Note: the PDK is modified. The flow below ran on ASAP7 with modified .lib files, in which the cells' delays, pin capacitances and power were randomly rescaled. The results are therefore not those of the original ASAP7. The other PDK files (.lef, .gds, wire RC) are unchanged.

--- src/rtl/fft_tw4_seq.sv ---
// fft_tw4_seq: twiddle ROM address sequencer and stage controller for one radix-2^2 FFT stage.
// Counts accepted samples per frame, drives tw_addr/bfly_sel, and tracks the datapath pipe.
//
// state | meaning
// IDLE  | waiting for sample k = 0 of a new frame
// RUN   | frame in progress, accepting samples
// DRAIN | last sample accepted; input stalled until it leaves the datapath
module fft_tw4_seq #(
  parameter int LOG2N     = 6,
  parameter int STAGE_LAT = 3
) (
  input  logic       clk,
  input  logic       rstn,
  input  logic       clr,
  input  logic       din_valid,
  output logic       din_ready,
  output logic [1:0] tw_addr,
  output logic       tw_valid,
  output logic       bfly_sel,
  output logic       frame_start,
  output logic       dout_valid,
  output logic       frame_done,
  output logic       busy,
  output logic [7:0] frame_cnt
);

  typedef enum logic [1:0] {
    IDLE  = 2'd0,
    RUN   = 2'd1,
    DRAIN = 2'd2
  } state_t;

  localparam logic [LOG2N-1:0] K_LAST = '1;

  state_t               state_q;
  logic [LOG2N-1:0]     k_q;
  logic [LOG2N-1:0]     k_d;
  logic [1:0]           tw_addr_q;
  logic                 tw_valid_q;
  logic                 bfly_sel_q;
  logic                 frame_start_q;
  logic                 last_q;
  logic [STAGE_LAT-1:0] pv_q;
  logic [STAGE_LAT-1:0] pl_q;
  logic [7:0]           frame_cnt_q;
  logic [7:0]           frame_cnt_d;
  logic                 accept;
  logic                 k_is_last;
  logic                 done;

  assign din_ready   = (state_q != DRAIN);
  assign accept      = din_valid & din_ready;
  assign k_is_last   = (k_q == K_LAST);
  assign done        = pv_q[STAGE_LAT-1] & pl_q[STAGE_LAT-1];
  // k is exactly LOG2N bits wide, so N-1 wraps to 0 without a compare
  assign k_d         = k_q + LOG2N'(1);
  assign frame_cnt_d = frame_cnt_q + 8'd1;

  always_ff @(posedge clk or negedge rstn) begin
    if (!rstn) begin
      state_q       <= IDLE;
      k_q           <= '0;
      tw_addr_q     <= '0;
      tw_valid_q    <= 1'b0;
      bfly_sel_q    <= 1'b0;
      frame_start_q <= 1'b0;
      last_q        <= 1'b0;
      pv_q          <= '0;
      pl_q          <= '0;
      frame_cnt_q   <= '0;
    end else if (clr) begin
      state_q       <= IDLE;
      k_q           <= '0;
      tw_addr_q     <= '0;
      tw_valid_q    <= 1'b0;
      bfly_sel_q    <= 1'b0;
      frame_start_q <= 1'b0;
      last_q        <= 1'b0;
      pv_q          <= '0;
      pl_q          <= '0;
    end else begin
      tw_valid_q    <= accept;
      frame_start_q <= accept & (k_q == '0);
      last_q        <= accept & k_is_last;
      if (accept) begin
        k_q        <= k_d;
        tw_addr_q  <= k_q[LOG2N-1 -: 2];
        bfly_sel_q <= k_q[LOG2N-1];
      end
      // pipe mirrors the datapath latency from twiddle valid to stage output
      pv_q[0] <= tw_valid_q;
      pl_q[0] <= last_q;
      for (int i = 1; i < STAGE_LAT; i++) begin
        pv_q[i] <= pv_q[i-1];
        pl_q[i] <= pl_q[i-1];
      end
      if (done) begin
        frame_cnt_q <= frame_cnt_d;
      end
      case (state_q)
        IDLE:    if (accept) state_q <= RUN;
        RUN:     if (accept && k_is_last) state_q <= DRAIN;
        DRAIN:   if (done) state_q <= IDLE;
        default: state_q <= IDLE;
      endcase
    end
  end

  assign tw_addr     = tw_addr_q;
  assign tw_valid    = tw_valid_q;
  assign bfly_sel    = bfly_sel_q;
  assign frame_start = frame_start_q;
  assign dout_valid  = pv_q[STAGE_LAT-1];
  assign frame_done  = done;
  assign busy        = (state_q != IDLE);
  assign frame_cnt   = frame_cnt_q;

endmodule

--- config.mk ---
export PLATFORM = asap7
export DESIGN_NAME = fft_tw4_seq
export DESIGN_NICKNAME = d
export VERILOG_FILES = /design/src/rtl/fft_tw4_seq.sv
export SDC_FILE = /design/constraint.sdc
export NUM_CORES = 1
export LEC_CHECK = 0
export BC_NLDM_LIB_FILES = /design/modified/asap7sc7p5t_AO_RVT_FF_nldm_211120.lib /design/modified/asap7sc7p5t_INVBUF_RVT_FF_nldm_220122.lib /design/modified/asap7sc7p5t_OA_RVT_FF_nldm_211120.lib /design/modified/asap7sc7p5t_SIMPLE_RVT_FF_nldm_211120.lib /design/modified/asap7sc7p5t_SEQ_RVT_FF_nldm_220123.lib
export BUFFER_PORTS_ARGS = -buffer_cell BUFx2_ASAP7_75t_R
export CORE_ASPECT_RATIO = 0.75
export CORE_MARGIN = 1.5
export CORE_UTILIZATION = 50
export CORNER = BC
export DETAILED_ROUTE_END_ITERATION = 10
export PLACE_DENSITY = 0.83
export SLEW_MARGIN = 20
export SYNTH_ARGS = -nofsm -noshare
export SYNTH_HDL_FRONTEND = slang
export SYNTH_SLANG_ARGS = --single-unit
--- constraint.sdc ---
# times in ps, capacitances in fF
create_clock -name clk -period 190 [get_ports clk]
set_clock_uncertainty 20 [all_clocks]
set_input_delay 28.5 -clock clk [delete_from_list [all_inputs] [get_ports clk]]
set_output_delay 28.5 -clock clk [all_outputs]
set_load 5 [all_outputs]
--- asap7_excerpts/config.mk ---
# Some lines of asap7/config.mk
# A value set with ?= is a default, which the design's own settings replace.
export DONT_USE_CELLS          = *x1p*_ASAP7* *xp*_ASAP7*
export DONT_USE_CELLS          += SDF* ICG*
export IO_PLACER_H             ?= M4
export IO_PLACER_V             ?= M5
export PLACE_DENSITY ?= 0.60
export MIN_ROUTING_LAYER       ?= M2
export MIN_CLK_ROUTING_LAYER   ?= M4
export MAX_ROUTING_LAYER       ?= M7
--- asap7_excerpts/tech.lef ---
# Some lines of asap7/lef/asap7_tech_1x_201209.lef
LAYER M1
  TYPE ROUTING ;
  DIRECTION VERTICAL ;
  PITCH 0.036 ;
  WIDTH 0.018 ;
END M1
LAYER M2
  TYPE ROUTING ;
  DIRECTION HORIZONTAL ;
  WIDTH 0.018 ;
  PITCH 0.045 0.036 ;
END M2
LAYER M3
  TYPE ROUTING ;
  DIRECTION VERTICAL ;
  PITCH 0.036 ;
  WIDTH 0.018 ;
END M3
LAYER M4
  TYPE ROUTING ;
  DIRECTION HORIZONTAL ;
  PITCH 0.048 ;
  WIDTH 0.024 ;
END M4
LAYER M5
  TYPE ROUTING ;
  DIRECTION VERTICAL ;
  PITCH 0.048 ;
  WIDTH 0.024 ;
END M5
LAYER M6
  TYPE ROUTING ;
  DIRECTION HORIZONTAL ;
  PITCH 0.064 ;
  WIDTH 0.032 ;
END M6
LAYER M7
  TYPE ROUTING ;
  DIRECTION VERTICAL ;
  PITCH 0.064 ;
  WIDTH 0.032 ;
  TYPE ROUTING ;
  DIRECTION VERTICAL ;
END M7
# Some lines of asap7/lef/asap7sc7p5t_28_R_1x_220121a.lef
SITE asap7sc7p5t
  CLASS CORE ;
  SIZE 0.054 BY 0.270 ;
END asap7sc7p5t
--- asap7_excerpts/setRC.tcl ---
# Some lines of asap7/setRC.tcl
# Resistance in kohm and capacitance in fF, per um of wire. Final timing uses extracted values instead.
set_layer_rc -layer M2 -resistance 4.62311E-02 -capacitance 1.84542E-01
set_layer_rc -layer M3 -resistance 3.63251E-02 -capacitance 1.53955E-01
set_layer_rc -layer M4 -resistance 2.03083E-02 -capacitance 1.89434E-01
set_layer_rc -layer M5 -resistance 1.93005E-02 -capacitance 1.71593E-01
set_layer_rc -layer M6 -resistance 1.18619E-02 -capacitance 1.76146E-01
set_layer_rc -layer M7 -resistance 1.25311E-02 -capacitance 1.47030E-01
set_wire_rc -signal -resistance 3.23151E-02 -capacitance 1.73323E-01
set_wire_rc -clock -resistance 5.13971E-02 -capacitance 1.44549E-01
--- asap7_excerpts/modified/cells.lib ---
/* modified .lib: these are not the original PDK's values */
/* An excerpt, not the whole library; the values are the modified ones that the flow read. Cells:
   for some kinds of gate, the type with the most instances after synthesis of run 1. Some cells of
   the worst setup path after layout of run 1 are included. Some of that path's arcs have their
   delay table, with only the index points near the path's slews and loads. Further tables are
   examples, with their first few index points only. Units and nominal conditions, the same in each
   file, are given once. Everything else is left out. */
/* /design/modified/asap7sc7p5t_AO_RVT_FF_nldm_211120.lib (modified) */
library (asap7sc7p5t_AO_RVT_FF_nldm_211120) {
  delay_model : table_lookup;
  capacitive_load_unit (1,ff);
  leakage_power_unit : "1pW";
  time_unit : "1ps";
  voltage_unit : "1V";
  nom_voltage : 0.77;
  lu_table_template (delay_template_7x7_x1) {
    variable_1 : input_net_transition;
    variable_2 : total_output_net_capacitance;
  }
  cell (AO21x1_ASAP7_75t_R) {
    area : 0.08748;
    leakage_power () {
      value : 49.2091;
    }
    pin (Y) {
      direction : output;
      function : "(A1 * A2) + (B)";
      timing () {
        related_pin : "A1";
        timing_sense : positive_unate;
        timing_type : combinational;
        cell_rise (delay_template_7x7_x1) {
          index_1 ("5, 10, 20");
          index_2 ("0.72, 1.44");
          values ( \
            "15.2588, 18.0737", \
            "16.3453, 19.1648", \
            "18.1442, 21.0153" \
          );
        }
      }
    }
    pin (A1) {
      direction : input;
      capacitance : 0.576607;
      rise_capacitance : 0.576607;
      fall_capacitance : 0.568785;
    }
    pin (A2) {
      direction : input;
      capacitance : 0.589781;
      rise_capacitance : 0.589781;
      fall_capacitance : 0.589621;
    }
    pin (B) {
      direction : input;
      capacitance : 0.590051;
      rise_capacitance : 0.582941;
      fall_capacitance : 0.590051;
    }
  }
}
/* /design/modified/asap7sc7p5t_INVBUF_RVT_FF_nldm_220122.lib (modified) */
library (asap7sc7p5t_INVBUF_RVT_FF_nldm_211120) {
  lu_table_template (delay_template_7x7_x1) {
    variable_1 : input_net_transition;
    variable_2 : total_output_net_capacitance;
  }
  power_lut_template (power_template_7x7_x1) {
    variable_1 : input_transition_time;
    variable_2 : total_output_net_capacitance;
  }
  cell (BUFx2_ASAP7_75t_R) {
    area : 0.0729;
    leakage_power () {
      value : 61.7548;
    }
    pin (Y) {
      direction : output;
      function : "A";
      timing () {
        related_pin : "A";
        timing_sense : positive_unate;
        timing_type : combinational;
        cell_rise (delay_template_7x7_x1) {
          index_1 ("10, 20");
          index_2 ("2.88, 5.76");
          values ( \
            "15.681, 19.5384", \
            "18.2362, 22.0838" \
          );
        }
      }
    }
    pin (A) {
      direction : input;
      capacitance : 0.755925;
      rise_capacitance : 0.755925;
      fall_capacitance : 0.755485;
    }
  }
  cell (BUFx3_ASAP7_75t_R) {
    area : 0.08748;
    pin (Y) {
      direction : output;
      function : "A";
      timing () {
        related_pin : "A";
        timing_sense : positive_unate;
        timing_type : combinational;
        cell_fall (delay_template_7x7_x1) {
          index_1 ("20, 40, 80");
          index_2 ("2.88, 5.76");
          values ( \
            "17.3724, 19.9242", \
            "21.8019, 24.4669", \
            "28.0106, 30.8273" \
          );
        }
      }
    }
    pin (A) {
      direction : input;
      capacitance : 0.908502;
      rise_capacitance : 0.908309;
      fall_capacitance : 0.908502;
    }
  }
  cell (INVx1_ASAP7_75t_R) {
    area : 0.04374;
    leakage_power () {
      value : 37.8348;
    }
    pin (Y) {
      direction : output;
      function : "!A";
      timing () {
        related_pin : "A";
        timing_sense : negative_unate;
        timing_type : combinational;
        cell_rise (delay_template_7x7_x1) {
          index_1 ("5, 10");
          index_2 ("0.72, 1.44, 2.88");
          values ( \
            "3.86104, 5.32916, 8.20395", \
            "4.9598, 6.57931, 9.44115" \
          );
        }
      }
      internal_power () {
        related_pin : "A";
        rise_power (power_template_7x7_x1) {
          index_1 ("5, 10, 20");
          index_2 ("0.72, 1.44, 2.88");
          values ( \
            "0.115524, 0.118979, 0.121814", \
            "0.11123, 0.11331, 0.115414", \
            "0.11273, 0.113543, 0.11422" \
          );
        }
      }
    }
    pin (A) {
      direction : input;
      capacitance : 0.594833;
      rise_capacitance : 0.5948;
      fall_capacitance : 0.594833;
    }
  }
}
/* /design/modified/asap7sc7p5t_OA_RVT_FF_nldm_211120.lib (modified) */
library (asap7sc7p5t_OA_RVT_FF_nldm_211120) {
  lu_table_template (delay_template_7x7_x1) {
    variable_1 : input_net_transition;
    variable_2 : total_output_net_capacitance;
  }
  power_lut_template (power_template_7x7_x1) {
    variable_1 : input_transition_time;
    variable_2 : total_output_net_capacitance;
  }
  cell (OAI21x1_ASAP7_75t_R) {
    area : 0.11664;
    leakage_power () {
      value : 77.8384;
    }
    pin (Y) {
      direction : output;
      function : "(!A1 * !A2) + (!B)";
      timing () {
        related_pin : "A1";
        timing_sense : negative_unate;
        timing_type : combinational;
        cell_rise (delay_template_7x7_x1) {
          index_1 ("5, 10");
          index_2 ("0.72, 1.44");
          values ( \
            "5.9468, 7.44123", \
            "7.12103, 8.59201" \
          );
        }
      }
      internal_power () {
        related_pin : "B";
        when : "(!A1 * A2)";
        rise_power (power_template_7x7_x1) {
          index_1 ("5, 10");
          index_2 ("0.72, 1.44, 2.88");
          values ( \
            "0.286932, 0.29248, 0.300196", \
            "0.280285, 0.283633, 0.290707" \
          );
        }
      }
    }
    pin (A1) {
      direction : input;
      capacitance : 1.14007;
      rise_capacitance : 1.14007;
      fall_capacitance : 1.12693;
    }
    pin (A2) {
      direction : input;
      capacitance : 0.992606;
      rise_capacitance : 0.991401;
      fall_capacitance : 0.992606;
    }
    pin (B) {
      direction : input;
      capacitance : 1.26858;
      rise_capacitance : 1.26801;
      fall_capacitance : 1.26858;
    }
  }
}
/* /design/modified/asap7sc7p5t_SIMPLE_RVT_FF_nldm_211120.lib (modified) */
library (asap7sc7p5t_SIMPLE_RVT_FF_nldm_250407) {
  lu_table_template (delay_template_7x7) {
    variable_1 : input_net_transition;
    variable_2 : total_output_net_capacitance;
  }
  cell (AND2x2_ASAP7_75t_R) {
    area : 0.08748;
    cell_leakage_power : 50.2642;
    leakage_power () {
      value : 50.2642;
    }
    pin (Y) {
      direction : output;
      function : "(A * B)";
      timing () {
        related_pin : "A";
        timing_sense : positive_unate;
        timing_type : combinational;
        cell_rise (delay_template_7x7) {
          index_1 ("5, 10, 20");
          index_2 ("1.44, 2.88");
          values ( \
            "11.1414, 13.0492", \
            "11.8851, 13.791", \
            "13.2123, 15.1283" \
          );
        }
      }
    }
    pin (A) {
      direction : input;
      capacitance : 0.492008;
      rise_capacitance : 0.492008;
      fall_capacitance : 0.482185;
    }
    pin (B) {
      direction : input;
      capacitance : 0.502;
      rise_capacitance : 0.501241;
      fall_capacitance : 0.502;
    }
  }
  cell (NAND2x1_ASAP7_75t_R) {
    area : 0.08748;
    cell_leakage_power : 84.7064;
    leakage_power () {
      value : 84.7064;
    }
    pin (Y) {
      direction : output;
      function : "(!A) + (!B)";
      timing () {
        related_pin : "B";
        timing_sense : negative_unate;
        timing_type : combinational;
        cell_rise (delay_template_7x7) {
          index_1 ("5, 10, 20, 40");
          index_2 ("1.44, 2.88, 5.76");
          values ( \
            "7.48088, 11.0495, 17.9663", \
            "8.92475, 12.5012, 19.4666", \
            "11.556, 15.5383, 22.5166", \
            "15.291, 20.519, 28.6979" \
          );
        }
      }
    }
    pin (A) {
      direction : input;
      capacitance : 1.20846;
      rise_capacitance : 1.20846;
      fall_capacitance : 1.17075;
    }
    pin (B) {
      direction : input;
      capacitance : 1.21022;
      rise_capacitance : 1.20841;
      fall_capacitance : 1.21022;
    }
  }
  cell (NOR2x1_ASAP7_75t_R) {
    area : 0.08748;
    cell_leakage_power : 55.9649;
    leakage_power () {
      value : 55.9649;
    }
    pin (Y) {
      direction : output;
      function : "(!A * !B)";
      timing () {
        related_pin : "A";
        timing_sense : negative_unate;
        timing_type : combinational;
        cell_rise (delay_template_7x7) {
          index_1 ("5, 10");
          index_2 ("0.72, 1.44");
          values ( \
            "8.64918, 11.0573", \
            "10.2028, 12.6877" \
          );
        }
      }
    }
    pin (A) {
      direction : input;
      capacitance : 1.01318;
      rise_capacitance : 0.979058;
      fall_capacitance : 1.01318;
    }
    pin (B) {
      direction : input;
      capacitance : 1.0269;
      rise_capacitance : 1.0269;
      fall_capacitance : 1.02507;
    }
  }
  cell (OR3x1_ASAP7_75t_R) {
    area : 0.08748;
    cell_leakage_power : 71.3506;
    leakage_power () {
      value : 71.3506;
    }
    pin (Y) {
      direction : output;
      function : "(A) + (B) + (C)";
      timing () {
        related_pin : "A";
        timing_sense : positive_unate;
        timing_type : combinational;
        cell_rise (delay_template_7x7) {
          index_1 ("5, 10, 20");
          index_2 ("0.72, 1.44");
          values ( \
            "9.28654, 11.2215", \
            "10.5947, 12.5321", \
            "12.3816, 14.3469" \
          );
        }
      }
    }
    pin (A) {
      direction : input;
      capacitance : 0.797508;
      rise_capacitance : 0.797508;
      fall_capacitance : 0.79601;
    }
    pin (B) {
      direction : input;
      capacitance : 0.748088;
      rise_capacitance : 0.733781;
      fall_capacitance : 0.748088;
    }
    pin (C) {
      direction : input;
      capacitance : 0.788447;
      rise_capacitance : 0.772459;
      fall_capacitance : 0.788447;
    }
  }
  cell (TIEHIx1_ASAP7_75t_R) {
    area : 0.04374;
    cell_leakage_power : 0.527556;
    leakage_power () {
      value : 0.527556;
    }
    pin (H) {
      direction : output;
      function : "1";
    }
  }
  cell (XNOR2x2_ASAP7_75t_R) {
    area : 0.16038;
    cell_leakage_power : 92.619;
    leakage_power () {
      value : 92.619;
    }
    pin (Y) {
      direction : output;
      function : "(A * B) + (!A * !B)";
      timing () {
        related_pin : "A";
        timing_sense : non_unate;
        timing_type : combinational;
        cell_rise (delay_template_7x7) {
          index_1 ("5, 10");
          index_2 ("1.44, 2.88, 5.76");
          values ( \
            "28.4074, 31.5137, 37.0907", \
            "29.9903, 33.104, 38.6754" \
          );
        }
      }
    }
    pin (A) {
      direction : input;
      capacitance : 1.0606;
      rise_capacitance : 1.05431;
      fall_capacitance : 1.0606;
    }
    pin (B) {
      direction : input;
      capacitance : 0.994053;
      rise_capacitance : 0.994053;
      fall_capacitance : 0.899853;
    }
  }
}
/* /design/modified/asap7sc7p5t_SEQ_RVT_FF_nldm_220123.lib (modified) */
library (asap7sc7p5t_SEQ_RVT_FF_nldm_220123) {
  lu_table_template (delay_template_7x7) {
    variable_1 : input_net_transition;
    variable_2 : total_output_net_capacitance;
  }
  power_lut_template (passive_power_template_7x1) {
    variable_1 : input_transition_time;
  }
  cell (DFFASRHQNx1_ASAP7_75t_R) {
    area : 0.37908;
    leakage_power () {
      value : 207.831;
    }
    pin (QN) {
      direction : output;
      function : "IQN";
      timing () {
        related_pin : "CLK";
        timing_sense : non_unate;
        timing_type : rising_edge;
        cell_fall (delay_template_7x7) {
          index_1 ("20, 40, 80");
          index_2 ("1.44, 2.88, 5.76");
          values ( \
            "36.7146, 41.9013, 49.7986", \
            "40.115, 45.2941, 53.1978", \
            "44.6317, 49.8138, 57.7139" \
          );
        }
      }
    }
    pin (CLK) {
      direction : input;
      capacitance : 0.613845;
      rise_capacitance : 0.613845;
      fall_capacitance : 0.613609;
      internal_power () {
        when : "(!D * !RESETN * !SETN * !QN)";
        rise_power (passive_power_template_7x1) {
          index_1 ("5, 10");
          values ( \
            "0.32112, 0.316474" \
          );
        }
      }
    }
    pin (D) {
      direction : input;
      capacitance : 0.760583;
      rise_capacitance : 0.760583;
      fall_capacitance : 0.757023;
    }
    pin (RESETN) {
      direction : input;
      capacitance : 0.979549;
      rise_capacitance : 0.979549;
      fall_capacitance : 0.97637;
    }
    pin (SETN) {
      direction : input;
      capacitance : 1.42064;
      rise_capacitance : 1.41777;
      fall_capacitance : 1.42064;
    }
    ff (IQN,IQNN) {
      clear : "!SETN";
      clocked_on : "CLK";
      next_state : "!D";
      preset : "!RESETN";
    }
  }
}
Results with the modified .lib:
# Word-level counts from Yosys, hierarchy flattened
# Index checks and enable logic that the tools add are counted.
# Widths: inputs -> output; s select.
dict set report word_totals {
  ff_bits 28
  output_inout_bits 17
  in_bits 4
  elab_cells 47
}
dict set report classes {
  n_eq_ne 7
  n_mux 16
  reduce_logical 7
  addsub 2
  n_bitwise 5
}
# cell count
set op_table {}
lappend op_table {{$mux 2} 6}
lappend op_table {{$mux 6} 2}
lappend op_table {{$ne 3x3->1 const B} 3}
lappend op_table {{$add 8x1->8 const B} 1}
lappend op_table {{$add 6x1->6 const B} 1}
lappend op_table {{$eq 6x6->1 const B} 1}
lappend op_table {{$logic_not 6->1} 1}
lappend op_table {{$mux 3} 2}
lappend op_table {{$pmux 2 s3} 1}
lappend op_table {{$mux 1} 5}
lappend op_table {{$and 1x1->1} 4}
lappend op_table {{$reduce_bool 2->1} 2}
lappend op_table {{$reduce_and 3->1} 1}
lappend op_table {{$eq 2x1->1 const B} 1}
lappend op_table {{$eq 2x2->1 const B} 1}
lappend op_table {{$logic_not 2->1} 1}
lappend op_table {{$ne 2x2->1 const B} 1}
lappend op_table {{$reduce_and 2->1} 1}
lappend op_table {{$logic_and 1x1->1} 1}
lappend op_table {{$not 1->1} 1}

# Longest topological paths before layout
# Gate-level depths: netlist of run 1.
dict set report depth {
  depth_word 6
  ltp_mapped 5
  ltp_nobuf 4
}

# Least setup slack after synthesis of run 1
# No wires, ideal clock.
dict set report synth_path {
  path_type {register to register}
  from {register pv_q[2]}
  to {register frame_cnt_q[7] (netlist: frame_cnt[7])}
  stages_incl_launch_ff 5
  synth_period_minus_slack_ps 185.7
  path_slack_ps 4.3
  n_path_buf 0
  required_ps 164.1
  arrival_time_ps 159.8
  setup_ps 5.9
  cell_sequence {DFFASRHQNx1 -> OR4x1 -> OR5x1 -> OR3x1 -> XNOR2x1}
}
dict set report synth_via {
  elab_chain_len 2
}
# element line_no
set synth_lines {}
lappend synth_lines {{from (decl)} 43} ;# logic [STAGE_LAT-1:0] pv_q;
lappend synth_lines {{from (signal, indexed assignment)} 94} ;# pv_q[i] <= pv_q[i-1];
lappend synth_lines {{$and 1x1->1} 54} ;# assign done = pv_q[STAGE_LAT-1] & pl_q[STAGE_LAT-1];
lappend synth_lines {{$reduce_and 2->1 (no line)} --}
lappend synth_lines {{to (signal assigned)} 98} ;# frame_cnt_q <= frame_cnt_d;
lappend synth_lines {{to (decl)} 45} ;# logic [7:0] frame_cnt_q;
# Every way passes these cells.
# A chain may end at the register's enable or synchronous reset.

# Worst setup path in the final report of run 1
dict set report layout_path {
  from {register state_q[0]}
  to {output din_ready}
}
dict set report layout_via {
  elab_chain_len 1
}
# element line_no
set layout_lines {}
lappend layout_lines {{from (decl)} 35} ;# state_t state_q;
lappend layout_lines {{from (signal assigned)} 61} ;# state_q <= IDLE;
lappend layout_lines {{from (signal assigned)} 72} ;# state_q <= IDLE;
lappend layout_lines {{from (signal assigned)} 101} ;# IDLE: if (accept) state_q <= RUN;
lappend layout_lines {{$ne 2x2->1} 51} ;# assign din_ready = (state_q != DRAIN);
lappend layout_lines {{to (decl)} 16} ;# output logic din_ready,
# Every way passes these cells.

# The excerpt's cells in the synthesized netlist of run 1
# cell count total_area_um2
set synth_cells_by_type {}
lappend synth_cells_by_type {DFFASRHQNx1 27 10.235}
lappend synth_cells_by_type {INVx1 19 0.831}
lappend synth_cells_by_type {NOR2x1 9 0.787}
lappend synth_cells_by_type {OAI21x1 7 0.816}
lappend synth_cells_by_type {OR3x1 6 0.525}
lappend synth_cells_by_type {NAND2x1 5 0.437}
lappend synth_cells_by_type {XNOR2x2 4 0.642}
lappend synth_cells_by_type {AND2x2 4 0.350}
lappend synth_cells_by_type {AO21x1 4 0.350}
lappend synth_cells_by_type {BUFx2 3 0.219}
lappend synth_cells_by_type {TIEHIx1 1 0.044}
lappend synth_cells_by_type {{types not in the excerpt (12)} 20 2.347}
lappend synth_cells_by_type {{all cells} 109 17.583}

# Cell delays on the worst setup path of the routed design of run 1
# Extracted parasitics: loads include the wires, and delays are computed at the effective capacitance, not at the whole load.
dict set report layout_path_start {
  path_type {register to output}
  launch_clk_at_ps 36.7
}
# cell arc edge_in_out wire_delay_in_ps in_slew_ps fanout output_load_fF cell_delay_ps
set layout_arcs {}
lappend layout_arcs {DFFASRHQNx1 {CLK to QN} {rise to fall} 0.0 33.3 4 3.29 45.2}
lappend layout_arcs {BUFx3 {A to Y} {fall to fall} 0.2 24.2 5 4.95 19.9}
lappend layout_arcs {NAND2x1 {B to Y} {fall to rise} 0.7 12.0 2 1.64 9.9}
lappend layout_arcs {BUFx2 {A to Y} {rise to rise} 0.1 14.5 1 5.25 19.7}
dict set report layout_path_end {
  arrival_time_ps 132.9
  required_ps 141.5
  path_slack_ps 8.6
}

Results with the modified .lib:
==> results of run 1 <==
==> registers in the layout, indices dropped and copies added, names as in the netlist <==
register	count
state_q	2
last_q	1
frame_cnt	8
tw_valid	1
k_q	6
pl_q	3
tw_addr	2
pv_q	3
frame_start	1
==> placed cells by master, fill, tap and decap left out <==
master       count
OAI21x1          7
DFFASRHQNx1     27
OA21x2           2
XNOR2x1          1
OR5x1            1
TIEHIx1         27
NOR2x1           9
BUFx2           30
OR2x2            1
AOI21x1          1
XOR2x2           1
AND4x1           2
AO21x1           4
AOI211x1         1
XNOR2x2          4
OA211x2          4
OR4x1            3
BUFx3            7
AND3x1           2
NAND2x1          5
OR3x1            6
AND2x2           4
INVx1           20
NOR3x1           1
==> repair_timing <==
item / CTS / global route
endpoints found under the setup margin: 0 / 1
hold endpoints to repair: 32 / 0
setup buffers: 0 / 0
hold buffers: 7 / 0
==> cell type report <==
type                            count  area (sq um)
Clock buffer                        3         0.219
Clock inverter                      1        0.0437
Fill cell                         177          10.7
Inverter                           19         0.831
Multi-Input combinational cell     59          6.25
Sequential cell                    27          10.2
Tap cell                           36          1.05
Tie cell                           27          1.18
Timing Repair Buffer               34          2.58
==> power breakdown <==
group	switching (W)	internal [W]	leakage [nW]
clock network	0.0000713	0.0000141	0.112
logic	0.0000461	0.0000203	5.18
registers	0.00000878	0.000146	3.18
total	0.000126	0.000180	8.47
==> critical path: stages (launching register included) <==
cell,delay [ps]
DFFASRHQNx1,45
BUFx3,20
NAND2x1,10
BUFx2,20
==> logic make-up (layout without fill, tap and decap cells) <==
family	after synthesis	after routing	share of synthesized area [%]
AOI/OAI and AO/OA	19	19	12.1
and+or+nand+nor	34	34	17.9
xor gates and xnor gates	6	6	5.56
buffers and inverters	22	57	5.97
other	1	27	0.249
DFF	27	27	58.2
==> final timing paths <==
kind | start | endpoint | slack [ps]
max reg2reg | pl_q[2] | frame_cnt[7] | 10
min | din_valid | state_q[1] | 3
min reg2reg | last_q | pl_q[0] | 11
max | state_q[0] | din_ready | 9
max in group asynchronous | rstn | k_q[5] | 101
min in group asynchronous | rstn | frame_cnt[3] | 9
==> per-layer routing <==
layer,part of all wire [%],up-vias
M3,51,47
M2,38,620
M7,0,-
M6,0,0
M1,-,442
M5,3.1,0
M4,8.0,18
==> through the flow <==
stage	cells	setup slack, ps	area, sq um	hold WS, ps	total power, W
detailed placement	195	8.11	21.6	10.0	0.000223
global route	206	3.63	22.4	1.94	0.000318
global placement	195	10.2	21.6	10.1	0.000222
floorplan	135	4.31	18.7	-5.36	0.000204
finish	206	8.62	22.4	3.12	0.000306
CTS	206	4.18	22.4	1.99	0.000309
==> results.yml, run 1 <==
critical_path:
  reg2reg_depth: 4
  crit_required_ps: 142
  crit_arrival_ps: 133
  worstSetupPathType: "flop to output pin"
  start_kind: "flop"
  crit_fanout: 5
  crit_path_end_kind: "output pin"
logic_synthesis:
  yosysWarnings: 1
  synthArstFlopShare_pct: 100
  syn_inst: 109
  synth_flop_cell: "DFFASRHQNx1"
  synth_cell_types: 23
  ys_seq_area_share_pct: 58.2
  synth_top_cells_by_area: "DFFASRHQNx1, INVx1, OAI21x1, NOR2x1, XNOR2x2"
  synth.top_cell.area_share_pct: 58.2
  yosys.cell_count.top_type: "DFFASRHQNx1"
  synthTopCellsByCount: "DFFASRHQNx1, INVx1, NOR2x1"
  avgSynthCellArea_sq_um: 0.161
  synth.cell_area_sq_um: 17.6
  synth_seq_cells: 27
  yosysTopAreaCell: "DFFASRHQNx1"
grt:
  grtUsagem2_pct: 10.1
  m3_usage_pct: 9.53
  top_usage_layer: "M2"
  grt_pass1_wl_um: 485
  grtUsageTotal_pct: 4.65
  gr-total-overflow: 0
  use_m4_pct: 1.86
  first_global_vias: 1054
  grt_max_degree: 24
cts:
  cts_root_buf: "BUFx2"
  h-tree-depth: 1
  cts_tree: "done"
  numClockSinks: 27
  numCtsBuffers: 3
  path_clk_slew_ps: 33
  clk_latency_ps: 37
  post_cts_resized: 0
  cts_max_path_buffers: 2
place:
  dp_hpwl_um: 218
  place.gp.congestion: 0.469
  port_buffers: 20
power_and_ir_drop:
  ir_drop_v: 0.00567
  powerDensity_mw_per_mm2: 13700
  p_leak_nw: 8.47
routing:
  drt-pass1-iter-count: 2
  wl_m2_um: 108
  dr.first_iter.drc_count: 23
  wl_um: 287
  vias_per_cell: 5.47
  drc_errors: 0
  ant_nets: 0
  num_vias: 1127
  wl_m4_um: 23
  wire_per_inst_um: 1.39
  dr_wl_m3_um: 146
timing:
  setup_viol: 0
  grt_setup_unrepaired: "no"
  clock.fmax_mhz: 5510
  relSlewSlack_pct: 74.8
  worst_slew_pin_slew_ps: 80.5
  setup_tns_ps: 0
  fin_crit_sh_pct: 95.5
  final_max_slew_viol_count: 0
  finalHoldViolCount: 0
  period_minus_slack_ps: 181
die:
  dieArea_sq_um: 80.1
  core_sq_um: 33.1
  die_y_um: 8.14
  rows: 18
  io_pins: 21
  initial_utilization_pct: 53.2
  die_w_um: 9.85
finish:
  drive_above_1_share_pct: 31.2
  nets: 175
  fin_util_pct: 67.7
  syn2layout_area_growth_pct: 27.4
  diodes: 0
status:
  outcome: "complete, no violations"
min_path:
  min_path_cells: 4
  hold_path.class: "input port to flop"
run:
  cap_violations: 0
Power figures use the tool's default switching activity.
==> run 2, diff against run 1 <==
CORE_MARGIN = 2.5   (was 1.5)
Results with the modified .lib:
==> run 2 against run 1 <==
Against the previous run:
- sequential cell count unchanged
- clock power rose by 29%
- first-iteration DRC count is 78% lower
- sequential share of layout area is 0.060 points higher
- critical path type unchanged
- critical endpoint unchanged
==> results.yml, run 2 (same netlist as run 1, synthesis figures left out) <==
status:
  outcome: "complete, no violations"
die:
  die_w_um: 11.8
  io_pins: 21
  rows: 18
  core_sq_um: 33.1
  initial_utilization_pct: 53.2
  die_y_um: 10.1
  dieArea_sq_um: 120
power_and_ir_drop:
  ir_drop_v: 0.00404
  seq_power_share_pct: 47.1
  power.internal_w: 0.000199
  p_leak_nw: 8.57
  powerDensity_mw_per_mm2: 14700
  sw_frac_of_total_pct: 39.5
  pwr-share-comb_pct: 19.4
  clockPowerShare_pct: 33.5
  p_switching_w: 0.000130
  power.total_w: 0.000330
finish:
  syn2layout_area_growth_pct: 27.2
  diodes: 0
  drive_above_1_share_pct: 30.5
  largest_reg_flops: 8
  final_cell_mix: "BUFx2, DFFASRHQNx1, TIEHIx1"
  nets: 172
  fin_util_pct: 67.6
timing:
  grt_setup_unrepaired: "no"
  worst_slew_pin_slew_ps: 99.3
  setup_tns_ps: 0
  fin_crit_sh_pct: 95.8
  period_minus_slack_ps: 182
  hold_slack_ps: 2.14
  relSlewSlack_pct: 69.0
  setup_viol: 0
  final_max_slew_viol_count: 0
  finalHoldViolCount: 0
  finalWorstSetupSlack_ps: 7.89
  clock.fmax_mhz: 5490
cts:
  path_clk_slew_ps: 34
  h-tree-depth: 1
  numClockSinks: 27
  cts_root_buf: "BUFx2"
  clk_latency_ps: 40
  cts_tree: "done"
  numCtsBuffers: 3
  cts_max_path_buffers: 2
routing:
  drc_errors: 0
  wire_per_inst_um: 1.52
  vias_per_cell: 5.69
  wl_m4_um: 21
  wl_um: 309
  drt-pass1-iter-count: 3
  dr_wl_m3_um: 155
  ant_nets: 0
  wl_m2_um: 112
  num_vias: 1155
  dr.first_iter.drc_count: 5
place:
  place.gp.congestion: 0.483
  pre_cts_ws_ps: 7.37
  port_buffers: 20
  dp_hpwl_um: 248
critical_path:
  path_cells: "BUFx3 -> NAND2x1 -> BUFx2"
  worstSetupPathType: "flop to output pin"
  crit_required_ps: 142
  crit_path_end_kind: "output pin"
  crit_arrival_ps: 134
  slowest_stage: "DFFASRHQNx1"
  max_stage_delay_ps: 43
  crit_fanout: 6
  reg2reg_slack_ps: 10
  start_kind: "flop"
grt:
  grt_max_degree: 28
  gr-total-overflow: 0
  grt_pass1_wl_um: 502
  grtUsageTotal_pct: 3.22
  first_global_vias: 1048
run:
  cap_violations: 0
min_path:
  hold_path.class: "input port to flop"
run 2: cell types whose count changed in the layout (fill, tap and decap cells not counted):
cell    delta
INVx1      -1
BUFx2      -3
BUFx12     +1
run 2: metal layers:
layer	GRT usage, %	vias to the layer above	part of all wire, %
M6	0	0	0
M1	-	437	-
M2	6.69	638	36
M5	1.19	0	6.8
M4	1.39	22	6.8
M3	6.41	58	50
M7	0	-	0
run 2: through the flow:
step	area, sq um	instances
floorplan	18.7	135
global placement	21.5	194
detailed placement	21.5	194
CTS	22.3	202
global route	22.4	203
finish	22.4	203
run 2: critical path, delay by kind of cell, from the launching register on:
family,cells,cell delay [ps]
flip-flops,1,43
buffers and inverters,2,40
AND/OR/NAND/NOR,1,11
run 2: path summary, 6_finish.rpt:
kind / end / depth (start not counted) / from
worst max-delay path: din_ready / 3 / state_q[0]
worst min-delay path: state_q[1] / 4 / din_valid
worst max register to register: frame_cnt[7] / 4 / pl_q[2]
worst min register to register: pl_q[2] / 1 / pl_q[1]
max in group asynchronous: frame_cnt[3] / 3 / rstn
min in group asynchronous: tw_addr[0] / 3 / rstn
run 2: power groups by stage:
stage	combinational (W)	sequential, W	clock [W]
4_1_cts	0.0000647	0.000155	0.000112
6_report	0.0000639	0.000155	0.000110
3_3_place_gp	0.0000623	0.000159	0
5_1_grt	0.0000675	0.000156	0.000115
2_1_floorplan	0.0000444	0.000160	0
3_5_place_dp	0.0000632	0.000160	0
run 2: cell type report:
class	count	area, sq um
inverters	19	0.831
tie cells	27	1.18
well taps	36	1.05
repair buffers	31	2.36
clock buffers	4	0.452
flip-flops and latches	27	10.2
fillers	166	10.7
multi-input cells	59	6.25
run 2: timing repair:
item,CTS,global route
resized for setup,0,0
endpoints found under the setup margin,0,1
hold buffers,4,0
setup buffers,0,1
endpoints found under the hold margin,33,0
==> run 3, diff against run 2 <==
CORE_UTILIZATION = 56   (was 50)
PLACE_DENSITY = 0.87   (was 0.83)
clock period = 170 ps   (was 190 ps; I/O delays follow)
Results with the modified .lib:
==> run 3 against run 2 <==
Against the previous run:
- the flow now finishes with violations (negative setup slack)
- sequential share of layout area decreased by 2.2 points
- cell area is 5.1% higher
- via count rose by 4.3%
- cell count increased by 4.9%
- sequential cell count unchanged
- clock power is 13% lower
- critical path type unchanged
- highest routed layer unchanged
==> results.yml, run 3 (same netlist as run 1, synthesis figures left out) <==
place:
  port_buffers: 20
  place.gp.congestion: 0.485
  dp_cells: 199
  dp_hpwl_um: 266
  pre_cts_ws_ps: -3.99
  placed_area_sq_um: 22.1
critical_path:
  crit_arrival_ps: 128
  reg2reg_depth: 4
  reg2reg_from: "pl_q[2]"
  worstSetupPathType: "flop to output pin"
  startpoint: "state_q[0]"
  crit_required_ps: 125
  crit_fanout: 3
  reg2reg_slack_ps: -4
  timing.rr.end: "frame_cnt[7]"
  start_kind: "flop"
  crit_path_end_kind: "output pin"
  worstSetupEndpoint: "busy"
power_and_ir_drop:
  powerDensity_mw_per_mm2: 14900
  p_switching_w: 0.000146
  pwr-share-comb_pct: 23.4
  ir_drop_v: 0.00511
  clockPowerShare_pct: 27.4
  sw_frac_of_total_pct: 41.7
  p_leak_nw: 9.75
  seq_power_share_pct: 49.2
  power.internal_w: 0.000204
finish:
  fin_util_pct: 79.7
  drive_above_1_share_pct: 36.9
  diodes: 0
  final_cell_mix: "DFFASRHQNx1, TIEHIx1, BUFx2"
  syn2layout_area_growth_pct: 33.7
  final_area_sq_um: 23.5
  nets: 184
  largest_reg_flops: 8
  nFillCells: 117
  final_cells: 213
die:
  die_y_um: 9.85
  initial_utilization_pct: 59.6
  dieArea_sq_um: 113
  die_w_um: 11.5
  core_sq_um: 29.5
  io_pins: 21
  rows: 17
grt:
  grt_pass1_wl_um: 559
  grtUsageTotal_pct: 3.81
  grt_max_degree: 28
  first_global_vias: 1145
  gr-total-overflow: 0
routing:
  dr.first_iter.drc_count: 33
  wire_per_inst_um: 1.65
  ant_nets: 0
  vias_per_cell: 5.66
  wl_um: 352
  drc_errors: 0
  num_vias: 1205
  drt-pass1-iter-count: 3
timing:
  worst_slew_pin_slew_ps: 95.3
  fin_crit_sh_pct: 102
  final_max_slew_viol_count: 0
  grt_setup_unrepaired: "yes"
  clock.fmax_mhz: 5760
  finalWorstSetupSlack_ps: -3.75
  period_minus_slack_ps: 174
  relSlewSlack_pct: 70.2
  finalHoldViolCount: 0
  setup_viol: 3
cts:
  cts_tree: "done"
  clk_latency_ps: 38
  numClockSinks: 27
  numCtsBuffers: 3
  cts_root_buf: "BUFx2"
  path_clk_slew_ps: 34
  h-tree-depth: 1
  cts_max_path_buffers: 2
run:
  cap_violations: 0
status:
  outcome: "finished with violations"
  violations: "negative setup slack"
min_path:
  hold_path.class: "input port to async pin"
[run 3: worst max-delay path, cell delays in order (launching register included)]
cell and delay, ps:
DFFASRHQNx1 44, BUFx3 20, NAND2x1 9, BUFx3 16
[run 3: how the worst min path moves through the flow]
stage | from | end | cells past startpoint
4_1_cts | rstn | tw_addr[1] | 3
3_3_place_gp | pv_q[1] | pv_q[2] | 1
2_1_floorplan | rstn | frame_cnt[0] | 0
6_report | rstn | tw_addr[1] | 3
3_5_place_dp | pl_q[1] | pl_q[2] | 1
5_1_grt | rstn | tw_addr[1] | 3
[run 3: through the flow]
stage	setup TNS [ps]	power, W	hold WS (ps)
finish	-9.06	0.000350	3.84
global route	-28.5	0.000361	6.04
CTS	-9.05	0.000348	5.42
detailed placement	-3.99	0.000252	10.7
global placement	-2.87	0.000251	10.4
floorplan	-11.7	0.000228	-8.36
[run 3: per-layer routing]
layer	GRT usage (%)	routed length, um	share of wire, %	vias up
M1	-	-	-	462
M2	7.84	121	34	646
M3	7.86	178	51	77
M4	1.81	37	11	20
M5	0.939	14	4.0	0
M6	0	0	0	0
M7	0	0	0	-
[run 3: layout make-up]
class | count | area (sq um) | share of cell area, %
inverter | 19 | 0.831 | 3.54
sequential | 27 | 10.2 | 43.5
tie | 27 | 1.18 | 5.02
clock inverter | 1 | 0.0437 | 0.186
tap | 34 | 0.991 | 4.22
timing repair buffer | 43 | 3.56 | 15.1
multi-input combinational | 59 | 6.44 | 27.4
clock buffer | 3 | 0.219 | 0.931
[run 3: power by group through the flow]
stage          clock network, W  registers, W  logic [W]
6_report              0.0000959      0.000172  0.0000819
5_1_grt                0.000102      0.000173  0.0000864
4_1_cts               0.0000962      0.000172  0.0000798
3_5_place_dp                  0      0.000177  0.0000751
3_3_place_gp                  0      0.000177  0.0000740
2_1_floorplan                 0      0.000179  0.0000497
[run 3: repair_timing]
item	in CTS	in global routing
pin swaps	3	3
resized for setup	7	2
hold endpoints to repair	37	0
hold buffers	5	0
setup buffers	3	2
endpoints found under the setup margin	5	9
